`config.mk`:
```
export PLATFORM = ihp-sg13g2
export DESIGN_NAME = smg_scan_sched
export DESIGN_NICKNAME = d
export VERILOG_FILES = /design/src/rtl/smg_scan_sched.sv
export SDC_FILE = /design/constraint.sdc
export NUM_CORES = 1
export LEC_CHECK = 0
export BUFFER_PORTS_ARGS = -buffer_cell sg13g2_buf_2
export CORE_UTILIZATION = 47
export DETAILED_ROUTE_END_ITERATION = 7
export GPL_TIMING_DRIVEN = 0
export MAX_ROUTING_LAYER = Metal4
export PLACE_DENSITY_LB_ADDON = 0.05
export SLEW_MARGIN = 40
export SYNTH_ARGS = -nofsm -noshare
export SYNTH_HDL_FRONTEND = slang
export SYNTH_SLANG_ARGS = --single-unit
```
`constraint.sdc`:
```
create_clock -name clk -period 3.53 [get_ports clk]
set_input_delay 0.1765 -clock clk [delete_from_list [all_inputs] [get_ports clk]]
set_output_delay 0.1765 -clock clk [all_outputs]
set_load 0.03 [all_outputs]
```
`src/rtl/smg_scan_sched.sv`:
```
// Scan scheduler for a 4-digit 7-segment display: time-multiplexes the shared
// segment bus across four digits with a blank gap at the start of each slot,
// and swaps in new BCD values atomically at frame boundaries.
module smg_scan_sched #(
  parameter int unsigned CLK_FRE   = 27_000_000,
  parameter int unsigned SCAN_HZ   = 1000,
  parameter int unsigned BLANK_CYC = 27
) (
  input  logic        clk,
  input  logic        rst,
  input  logic        upd_vld,
  output logic        upd_rdy,
  input  logic [15:0] upd_bcd,
  input  logic [3:0]  upd_dp,
  input  logic        lz_en,
  output logic [3:0]  dig,
  output logic [7:0]  smg,
  output logic        frame_done
);

  localparam int unsigned DIV = CLK_FRE / SCAN_HZ;
  localparam int unsigned CW  = (DIV > 1) ? $clog2(DIV) : 1;

  typedef enum logic {ST_BLANK, ST_DRIVE} state_t;

  state_t        state, state_nxt;
  logic [CW-1:0] cnt, cnt_nxt;
  logic [1:0]    slot, slot_nxt;
  logic          fd_nxt;
  logic          pending, pending_nxt;
  logic [15:0]   pend_bcd, disp_bcd;
  logic [3:0]    pend_dp, disp_dp;
  logic          accept, xfer;
  logic [3:0]    dig_nxt;
  logic [7:0]    smg_nxt;
  logic [3:0]    cur_digit;
  logic          cur_dp, cur_blank;

  // Active-low segment pattern {dp,g,f,e,d,c,b,a}; non-decimal codes show a dash
  function automatic logic [7:0] seg7(input logic [3:0] d);
    case (d)
      4'd0:    seg7 = 8'hC0;
      4'd1:    seg7 = 8'hF9;
      4'd2:    seg7 = 8'hA4;
      4'd3:    seg7 = 8'hB0;
      4'd4:    seg7 = 8'h99;
      4'd5:    seg7 = 8'h92;
      4'd6:    seg7 = 8'h82;
      4'd7:    seg7 = 8'hF8;
      4'd8:    seg7 = 8'h80;
      4'd9:    seg7 = 8'h90;
      default: seg7 = 8'hBF;
    endcase
  endfunction

  // Slot digit/dp select and leading-zero blanking (dash codes count as non-zero)
  always_comb begin
    cur_digit = disp_bcd[3:0];
    cur_dp    = disp_dp[0];
    cur_blank = 1'b0;
    case (slot)
      2'd0: begin
        cur_digit = disp_bcd[15:12];
        cur_dp    = disp_dp[3];
        cur_blank = lz_en && (disp_bcd[15:12] == 4'd0);
      end
      2'd1: begin
        cur_digit = disp_bcd[11:8];
        cur_dp    = disp_dp[2];
        cur_blank = lz_en && (disp_bcd[15:8] == 8'd0);
      end
      2'd2: begin
        cur_digit = disp_bcd[7:4];
        cur_dp    = disp_dp[1];
        cur_blank = lz_en && (disp_bcd[15:4] == 12'd0);
      end
      default: begin
        cur_digit = disp_bcd[3:0];
        cur_dp    = disp_dp[0];
        cur_blank = 1'b0;
      end
    endcase
  end

  // Next-state: slot timing, blank/drive phase, output decode and handshake
  always_comb begin
    cnt_nxt     = cnt;
    slot_nxt    = slot;
    state_nxt   = state;
    fd_nxt      = 1'b0;
    dig_nxt     = 4'hF;
    smg_nxt     = 8'hFF;
    pending_nxt = pending;

    if (cnt == CW'(DIV - 1)) begin
      cnt_nxt  = '0;
      slot_nxt = slot + 2'd1;
    end else begin
      cnt_nxt = cnt + CW'(1);
    end

    state_nxt = (cnt_nxt < CW'(BLANK_CYC)) ? ST_BLANK : ST_DRIVE;
    fd_nxt    = (slot_nxt == 2'd3) && (cnt_nxt == CW'(DIV - 1));

    case (state)
      ST_DRIVE: begin
        dig_nxt = ~(4'b0001 << slot);
        smg_nxt = cur_blank ? 8'hFF : seg7(cur_digit);
        if (cur_dp) smg_nxt[7] = 1'b0;
      end
      default: begin
        dig_nxt = 4'hF;
        smg_nxt = 8'hFF;
      end
    endcase

    if (xfer)        pending_nxt = 1'b0;
    else if (accept) pending_nxt = 1'b1;
  end

  assign accept = upd_vld && upd_rdy;
  assign xfer   = frame_done && pending;

  // State, counters and registered outputs
  always_ff @(posedge clk or posedge rst) begin
    if (rst) begin
      state      <= ST_BLANK;
      cnt        <= '0;
      slot       <= 2'd0;
      frame_done <= 1'b0;
      dig        <= 4'hF;
      smg        <= 8'hFF;
    end else begin
      state      <= state_nxt;
      cnt        <= cnt_nxt;
      slot       <= slot_nxt;
      frame_done <= fd_nxt;
      dig        <= dig_nxt;
      smg        <= smg_nxt;
    end
  end

  // Pending/display value registers; transfer only at a frame boundary
  always_ff @(posedge clk or posedge rst) begin
    if (rst) begin
      pending  <= 1'b0;
      upd_rdy  <= 1'b1;
      pend_bcd <= 16'h0000;
      pend_dp  <= 4'h0;
      disp_bcd <= 16'h0000;
      disp_dp  <= 4'h0;
    end else begin
      pending <= pending_nxt;
      upd_rdy <= ~pending_nxt;
      if (accept) begin
        pend_bcd <= upd_bcd;
        pend_dp  <= upd_dp;
      end
      if (xfer) begin
        disp_bcd <= pend_bcd;
        disp_dp  <= pend_dp;
      end
    end
  end

endmodule

```
==> flow_metrics.tcl, run 1 <==
set metrics [dict create \
    outcome "complete, but fails checks" \
    violations "max-fanout violations" \
    syn_area_sq_um 6080 \
    via_count 2202 \
    drc 0 \
    skew_ns 0.00855 \
    grt_overflow_total 0 \
    ys_seq_area_share_pct 58.8 \
    start_util_pct 49.0 \
    synth_cell_type_count 32 \
    synth_top_cells_by_area "dfrbpq_1, mux2_1, mux4_1" \
    die_w_um 149 \
    area_growth_pct 16.0 \
    multi_input_area_sq_um 2220 \
    worst_ir_drop_vdd_uv 3550 \
    syn_nets 301 \
    diodes 0 \
    reg2reg_from "slot[1]" \
    maxSlewViolCount 0 \
    die_y_um 149 \
    drt_iter0_markers 200 \
    grt_start_max_net_pins 17 \
    ys_warn_count 1 \
    finish.instance_area_sq_um 7050 \
    seqPwrFrac_pct 65.6 \
    wire_per_inst_um 26.3 \
    cts_resized 0 \
    postCtsSetupBuffers 0 \
    reg2reg_depth 9 \
    grt_pass1_wl_mm 15.6 \
    rsz0062_at_grt "no" \
    hold_class "input port to register" \
    grt_pass1_vias 2402 \
    synth_xor_xnor_area_share_pct 3.10 \
    power_mw 1.90 \
    clkTransAtPathRegs_ns 0.03 \
    cts_root_buffer "buf_4" \
    required_ns 3.74 \
    whs_ns 0.0306 \
    ios 38 \
    ant_nets 0 \
    synthSimpleGateAreaFrac_pct 14.7 \
    hold-path-endpoint "pend_dp[1]" \
    taps 0 \
    nNetsFinal 383 \
    cts_htree_levels 4 \
    firstDrtPassIters 4 \
    synth-compound-area-share_pct 3.67 \
    leakage_nw 381 \
    vias_per_cell 6.05 \
    tightestPinTransition_ns 0.340 \
    die-area_sq_um 22100 \
    dp_hpwl_mm 7.10 \
    drive_above_1_share_pct 18.7 \
    final_cell_mix "dfrbpq_1, buf_2, mux2_1, inv_1, buf_1" \
    port_buffers 37 \
    tritoncts.num_buffers 17 \
    power.share.clock_pct 29.9 \
    endpoint_kind "register" \
    fillCellCount 639 \
    power.switching_uw 281 \
    ys_seq_elements 73 \
    powerDensity_nw_per_um2 269 \
    start_kind "register" \
    period_minus_slack_ns 1.60 \
    p_int_mw 1.62 \
    crit_arrival_ns 1.81 \
    synth_top_area_share_pct 58.8 \
    clockBufferDepth 2 \
    synth_comb_area_leader "multiplexers" \
    cts_tree "done" \
    drt-metal2-wl_mm 5.12 \
    slew_headroom_pct 86.4 \
    final_common_cell "dfrbpq_1" \
    pwr-share-comb_pct 4.5 \
    clock_latency_ns 0.34 \
    whs_path_depth 2 \
    placed_area_sq_um 6590 \
    fmaxAchievable_mhz 624 \
    final.period_utilization_pct 45.4 \
    p_sw_share_pct 14.8 \
    hold_viol 0 \
    synth_top_flop_cell "dfrbpq_1" \
    fp-row-count 29 \
    wl_metal4_um 107 \
    yosys.area.top_type "dfrbpq_1" \
    grt_util_all_layers_pct 8.89 \
    route.metal3.wl_mm 4.35 \
    yosys-mux-area-fraction_pct 15.1 \
    wl_mm 9.58 \
    antenna_found_initial 0 \
    setup_viol 0 \
    path_max_fanout 8 \
    reg2reg_slack_ns 1.93 \
    clock_sinks 73 \
    drv_fanout 1 \
    drv_cap 0 \
    netlist_instances 277 \
    min_from "upd_dp[1]" \
    register_area_sq_um 3580 \
    fin_cells 364 \
    core_area_sq_um 12400 \
    dpl.cell_count 338 \
    gp_congestion 0.586 \
    fin_tns_setup_ns 0 \
    avgSynthCellArea_sq_um 21.9 \
    worstReg2RegEnd "smg[0]" \
    crit_type "register to register" \
]
==> area by class of cell <==
class / count / area share, %
inverter: 21 / 1.62
sequential: 73 / 50.7
buffer: 13 / 2.39
multi-input combinational: 170 / 31.5
timing repair buffer: 63 / 7.69
clock inverter: 7 / 0.540
clock buffer: 17 / 5.56
==> synthesized netlist by cell type (4+ instances only) <==
master    number
o21ai_1        8
mux2_1        40
xor2_1         5
dfrbpq_1      73
inv_1         21
and3_1         5
buf_2          5
nor3_1         7
nand3_1        8
buf_1          4
nor4_1         4
nor2_1        10
buf_8          4
nand4_1        7
and4_1         5
xnor2_1        8
nand2_1       18
mux4_1         5
and2_1         8
a21oi_1        8
==> registers in the layout, indices dropped and copies added (netlist names) <==
| name | flops |
|---|---|
| frame_done | 1 |
| slot | 2 |
| cnt | 15 |
| pending | 1 |
| pend_bcd | 16 |
| disp_dp | 4 |
| disp_bcd | 16 |
| upd_rdy | 1 |
| state | 1 |
| pend_dp | 4 |
| dig | 4 |
| smg | 8 |
==> power by group through the flow <==
stage / clock [mW] / sequential, mW / combinational [mW]
after floorplan: 0 / 1.25 / 0.0613
after global placement: 0 / 1.26 / 0.0775
after detailed placement: 0 / 1.26 / 0.0839
after CTS: 0.581 / 1.25 / 0.0844
after global routing: 0.614 / 1.25 / 0.0936
final: 0.568 / 1.25 / 0.0852
==> metal layers <==
layer / global-route usage (%) / part of all wire, % / up-vias
Metal2: 15.7 / 53 / 972
Metal1: - / - / 1202
Metal4: 0 / 1.1 / 0
Metal3: 10.5 / 45 / 28
Metal5: - / 0 / -
==> critical path: stages (launching register included) <==
cell	delay, ns
dfrbpq_1	0.19
buf_8	0.08
buf_1	0.25
mux4_1	0.30
buf_2	0.09
buf_1	0.14
nor2b_1	0.10
or3_1	0.15
o21ai_1	0.05
nor2b_1	0.12
==> worst max path at each step <==
| stage | endpoint | depth (start not counted) | slack, ns | from |
|---|---|---|---|---|
| floorplan | cnt[0] | 1 | 1.87 | rst |
| global placement | dig[0] | 2 | 1.39 | rst |
| detailed placement | smg[0] | 9 | 1.97 | slot[1] |
| finish | smg[0] | 9 | 1.93 | slot[1] |
| global route | smg[0] | 9 | 1.80 | slot[1] |
| CTS | smg[0] | 9 | 1.92 | slot[1] |
==> through the flow <==
| step | utilization (%) | worst slack (ns) |
|---|---|---|
| 2_1_floorplan | - | 1.87 |
| 3_3_place_gp | 51.7 | 1.39 |
| 3_5_place_dp | 53.1 | 1.97 |
| 4_1_cts | 56.5 | 1.92 |
| 5_1_grt | 56.8 | 1.80 |
| 6_report | 56.8 | 1.93 |
==> what timing repair did <==
| item | in CTS | in global routing |
|---|---|---|
| hold buffers | 0 | 2 |
| hold endpoints to repair | 0 | 2 |
| endpoints found under the setup margin | 0 | 0 |
==> kinds of logic (layout without fill, tap and decap cells) <==
family / count (synthesis) / in the layout
AO/OA/AOI/OAI: 22 / 22
XOR/XNOR: 13 / 13
buffers and inverters: 34 / 121
flip-flops: 73 / 73
multiplexers: 45 / 45
AND/OR/NAND/NOR: 90 / 90
(Power assumes the default switching activity.)
==> inputs of run 2 (changes only) <==
==> constraint.sdc (replaced) <==
create_clock -name clk -period 1.6 [get_ports clk]
set_input_delay 0.08 -clock clk [delete_from_list [all_inputs] [get_ports clk]]
set_output_delay 0.08 -clock clk [all_outputs]
set_load 0.03 [all_outputs]
==> run 2 against run 1 <==
  * The flow still finishes with violations (max-fanout violations)
  * Combinational power grew to 2.5 times the previous value
  * Sequential share of layout area shrank 2.1 points
  * Worst hold slack gained 0.0022 ns
  * Routed wire length grew 2.6%
  * Highest routed layer unchanged
==> flow_metrics.tcl, run 2 (synthesized netlist as in run 1, its figures left out) <==
set metrics [dict create \
    crit_type "register to register" \
    leakage_nw 369 \
    grt_pass1_vias 2481 \
    dpl.cell_count 338 \
    dp_hpwl_mm 7.10 \
    antenna_found_initial 0 \
    final.period_utilization_pct 92.4 \
    wl_mm 9.82 \
    wl_metal4_um 64 \
    vias_per_cell 5.92 \
    power.switching_uw 619 \
    diodes 0 \
    drt-metal2-wl_mm 5.40 \
    power_mw 4.21 \
    firstDrtPassIters 4 \
    violations "max-fanout violations" \
    gp_congestion 0.586 \
    reg_top3 "disp_bcd: 16 flops, pend_bcd: 16 flops, cnt: 15 flops" \
    die-area_sq_um 22100 \
    fmaxAchievable_mhz 677 \
    taps 0 \
    grt_overflow_total 0 \
    hold_class "input port to register" \
    fin_ws_ns 0.122 \
    p_sw_share_pct 14.7 \
    max_stage_delay_ns 0.27 \
    crit_buf_inv 4 \
    required_ns 1.81 \
    p_int_mw 3.60 \
    skew_ns 0.00831 \
    power.share.clock_pct 29.7 \
    pwr-share-comb_pct 5.1 \
    clock_latency_ns 0.34 \
    area_growth_pct 21.0 \
    finish.instance_area_sq_um 7360 \
    cts_tree "done" \
    seqPwrFrac_pct 65.3 \
    grt_start_max_net_pins 17 \
    path_cells "buf_8 -> buf_2 -> mux4_1 -> buf_2 -> buf_1 -> nor2b_1 -> or3_1 -> o21ai_1 -> nor2b_1" \
    clkTransAtPathRegs_ns 0.03 \
    port_buffers 37 \
    start_util_pct 49.0 \
    drt_iter0_markers 190 \
    die_y_um 149 \
    tightestPinTransition_ns 0.336 \
    powerDensity_nw_per_um2 573 \
    outcome "complete, but fails checks" \
    crit_slowest_cell "mux4_1" \
    tritoncts.num_buffers 17 \
    final_core_util_pct 59.2 \
    drv_fanout 1 \
    die_w_um 149 \
    ios 38 \
    cts_htree_levels 4 \
    via_count 2269 \
    core_area_sq_um 12400 \
    maxSlewViolCount 0 \
    rsz0062_at_grt "no" \
    grt_util_all_layers_pct 9.21 \
    ant_nets 0 \
    nNetsFinal 402 \
    fin_cells 383 \
    clockBufferDepth 2 \
    start_kind "register" \
    drive_above_1_share_pct 18.0 \
    period_minus_slack_ns 1.48 \
    slew_headroom_pct 86.6 \
    cts_root_buffer "buf_4" \
    clock_sinks 73 \
    final_cell_mix "dfrbpq_1, buf_2, mux2_1, inv_1, buf_1" \
    wire_per_inst_um 25.6 \
    dpl_worst_slack_ns 0.0374 \
    path_max_fanout 8 \
    drv_cap 0 \
    crit_arrival_ns 1.69 \
    grt_pass1_wl_mm 16.2 \
    drc 0 \
    endpoint_kind "register" \
    final_common_cell "dfrbpq_1" \
    fp-row-count 29 \
    cp_top_family "buffers and inverters" \
    worst_ir_drop_vdd_uv 7840 \
    placed_area_sq_um 6590 \
    route.metal3.wl_mm 4.36 \
    setup_viol 0 \
    hold_viol 0 \
]
run 2: path summary, 6_finish.rpt:
kind                              start      endpoint  slack [ns]  cells past startpoint
setup reg to reg                slot[1]        smg[0]        0.12                      9
max in group asynchronous           rst        dig[2]        0.98                      5
hold / removal                  upd_vld       pending        0.03                      4
hold reg to reg            pend_bcd[15]  disp_bcd[15]        0.32                      1
min in group asynchronous           rst        cnt[9]        0.19                      3
setup / recovery                slot[1]        smg[0]        0.12                      9
run 2: layout make-up:
| cell class | count | area (sq um) |
|---|---|---|
| fill | 618 | 5060 |
| sequential | 73 | 3580 |
| multi-input combinational | 170 | 2220 |
| timing repair buffer | 82 | 846 |
| clock buffer | 17 | 392 |
| buffer | 13 | 169 |
| inverter | 21 | 114 |
| clock inverter | 7 | 38.1 |
run 2: power by group through the flow:
stage | Combinational [mW] | Sequential (mW) | Clock [mW]
final | 0.213 | 2.75 | 1.25
after global routing | 0.233 | 2.77 | 1.35
after floorplan | 0.135 | 2.76 | 0
after detailed placement | 0.185 | 2.78 | 0
after global placement | 0.171 | 2.79 | 0
after CTS | 0.215 | 2.76 | 1.28
run 2: stage by stage:
stage	TNS [ns]	hold WS [ns]
floorplan	0	0.211
global placement	-31.41	0.271
detailed placement	0	0.273
CTS	0	0.0302
global route	0	0.0214
finish	0	0.0328
run 2: per-layer routing:
metal / global-route usage [%] / vias to the layer above / part of all wire (%)
Metal5: - / - / 0
Metal4: 0 / 0 / 0.65
Metal3: 10.6 / 24 / 44
Metal2: 16.7 / 1006 / 55
Metal1: - / 1239 / -
run 2: worst min-delay path, stage by stage:
cell and delay, ns:
buf_2 0.06, nand2_1 0.05, nand2b_1 0.06, and2_1 0.09
run 2: timing repair:
action,4_1_cts,5_1_grt
setup buffers,0,1
hold buffers,20,0
resized for setup,1,0
pin swaps,0,1
hold endpoints to repair,20,0
setup endpoints to repair,1,1
==> inputs of run 3 (changes only) <==
--- a/config.mk
+++ b/config.mk
@@ -10,7 +10,7 @@
 export DETAILED_ROUTE_END_ITERATION = 7
 export GPL_TIMING_DRIVEN = 0
 export MAX_ROUTING_LAYER = Metal4
-export PLACE_DENSITY_LB_ADDON = 0.05
+export PLACE_DENSITY = 0.68
 export SLEW_MARGIN = 40
 export SYNTH_ARGS = -nofsm -noshare
 export SYNTH_HDL_FRONTEND = slang
==> run 3 against run 2 <==
  * Critical endpoint is now state
  * Count of clock-buffer cells in the layout did not move
  * Via count rose by 1.8%
  * Die area did not move
  * Final area did not move
  * Routed wire length fell by 6.4%
  * First-iteration DRC count fell by 38%
  * Worst hold slack got worse by 0.0093 ns
  * Fmax rose by 2.7%
  * The run still ends with max-fanout violations unresolved
  * Sequential share of layout area did not move
==> flow_metrics.tcl, run 3 (synthesized netlist as in run 1, its figures left out) <==
set metrics [dict create \
    outcome "complete, but fails checks" \
    violations "max-fanout violations" \
    cts_htree_levels 4 \
    reg2reg_depth 8 \
    path_max_fanout 8 \
    reg_top3 "disp_bcd: 16 flops, pend_bcd: 16 flops, cnt: 15 flops" \
    slew_headroom_pct 86.5 \
    die-area_sq_um 22100 \
    port_buffers 37 \
    fillCellCount 617 \
    gp_congestion 0.582 \
    p_sw_share_pct 14.7 \
    cts_tree "done" \
    setup_viol 0 \
    grt_util_all_layers_pct 8.36 \
    hold_class "input port to register" \
    clock_latency_ns 0.33 \
    fmaxAchievable_mhz 695 \
    final.period_utilization_pct 89.9 \
    die_y_um 149 \
    ios 38 \
    clkTransAtPathRegs_ns 0.03 \
    timing.critical_path.mode_cell "buf_8" \
    path_cells "buf_8 -> buf_1 -> and2_1 -> and4_1 -> buf_8 -> nand3_1 -> a221oi_1 -> nand4_1" \
    fin_cells 383 \
    crit_arrival_ns 1.64 \
    clock_sinks 73 \
    leakage_nw 372 \
    endpoint_kind "register" \
    dpl.cell_count 339 \
    worst_ir_drop_vdd_uv 4430 \
    fp-row-count 29 \
    max_stage_delay_ns 0.22 \
    tightestPinTransition_ns 0.338 \
    vias_per_cell 6.03 \
    period_minus_slack_ns 1.44 \
    start_kind "register" \
    taps 0 \
    dp_hpwl_mm 6.82 \
    drc 0 \
    p_int_mw 3.60 \
    grt_pass1_wl_mm 14.8 \
    whs_ns 0.0235 \
    tritoncts.num_buffers 17 \
    postCtsSetupBuffers 0 \
    rsz0062_at_grt "no" \
    seqPwrFrac_pct 65.3 \
    maxSlewViolCount 0 \
    final_cell_mix "dfrbpq_1, buf_2, mux2_1, inv_1, buf_1" \
    final_common_cell "dfrbpq_1" \
    drive_above_1_share_pct 18.0 \
    drv_cap 0 \
    power.switching_uw 620 \
    clockBufferDepth 2 \
    die_w_um 149 \
    core_area_sq_um 12400 \
    powerDensity_nw_per_um2 573 \
    area_growth_pct 21.0 \
    drt_iter0_markers 117 \
    ant_nets 0 \
    cts_root_buffer "buf_4" \
    whs_path_depth 4 \
    wire_per_inst_um 24.0 \
    crit_type "register to register" \
    drv_fanout 1 \
    start_util_pct 49.0 \
    wl_mm 9.19 \
    diodes 0 \
    hold_viol 0 \
    grt_overflow_total 0 \
    power.share.clock_pct 29.6 \
    grt_pass1_vias 2411 \
    required_ns 1.80 \
    pwr-share-comb_pct 5.1 \
    skew_ns 0.00665 \
    via_count 2310 \
    grt_start_max_net_pins 17 \
    crit_slowest_cell "a221oi_1" \
    nNetsFinal 402 \
    firstDrtPassIters 4 \
    antenna_found_initial 0 \
]
run 3: layout make-up:
cell class	count	area [sq um]	area share (%)
plain buffers	13	169	2.29
clock buffers	17	392	5.33
clock inverters	7	38.1	0.518
inverters	21	114	1.55
multi-input cells	170	2220	30.2
flip-flops and latches	73	3580	48.6
repair buffers	82	846	11.5
run 3: layer usage:
layer,vias up,track usage [%],wire length [um]
Metal1,1252,-,-
Metal2,1038,14.9,4850
Metal3,20,9.79,4210
Metal4,0,0,131
Metal5,-,-,0
run 3: final timing paths:
check | from | end | slack (ns)
min | upd_vld | upd_rdy | 0.02
max reg2reg | cnt[8] | state | 0.16
max | cnt[8] | state | 0.16
min reg2reg | pend_bcd[13] | disp_bcd[13] | 0.31
max in group asynchronous | rst | pend_bcd[7] | 1.10
min in group asynchronous | rst | pend_bcd[9] | 0.25
run 3: power by group through the flow:
stage / Combinational, mW / Clock [mW] / Sequential, mW
detailed placement: 0.188 / 0 / 2.78
global route: 0.235 / 1.35 / 2.77
CTS: 0.218 / 1.28 / 2.76
global placement: 0.171 / 0 / 2.79
finish: 0.216 / 1.25 / 2.75
floorplan: 0.135 / 0 / 2.76
run 3: critical path, delay by kind of cell (launching register included):
kind | cells | cell delay, ns
AO/OA/AOI/OAI | 1 | 0.22
buffers and inverters | 3 | 0.30
flip-flops | 1 | 0.19
AND/OR/NAND/NOR | 4 | 0.59
run 3: what timing repair did:
item | 4_1_cts | 5_1_grt
setup endpoints to repair | 0 | 1
hold buffers | 20 | 0
hold endpoints to repair | 20 | 0
resized for setup | 0 | 1
run 3: through the flow:
step / power (mW) / worst slack (ns) / utilization, % / instance area (sq um) / setup TNS [ns]
floorplan: 2.89 / 0.0410 / - / 6080 / 0
global placement: 2.96 / -0.431 / 51.7 / 6420 / -29.90
detailed placement: 2.97 / 0.0737 / 53.1 / 6600 / 0
CTS: 4.25 / 0.0637 / 59.2 / 7350 / 0
global route: 4.36 / 0.0848 / 59.2 / 7360 / 0
finish: 4.22 / 0.161 / 59.2 / 7360 / 0
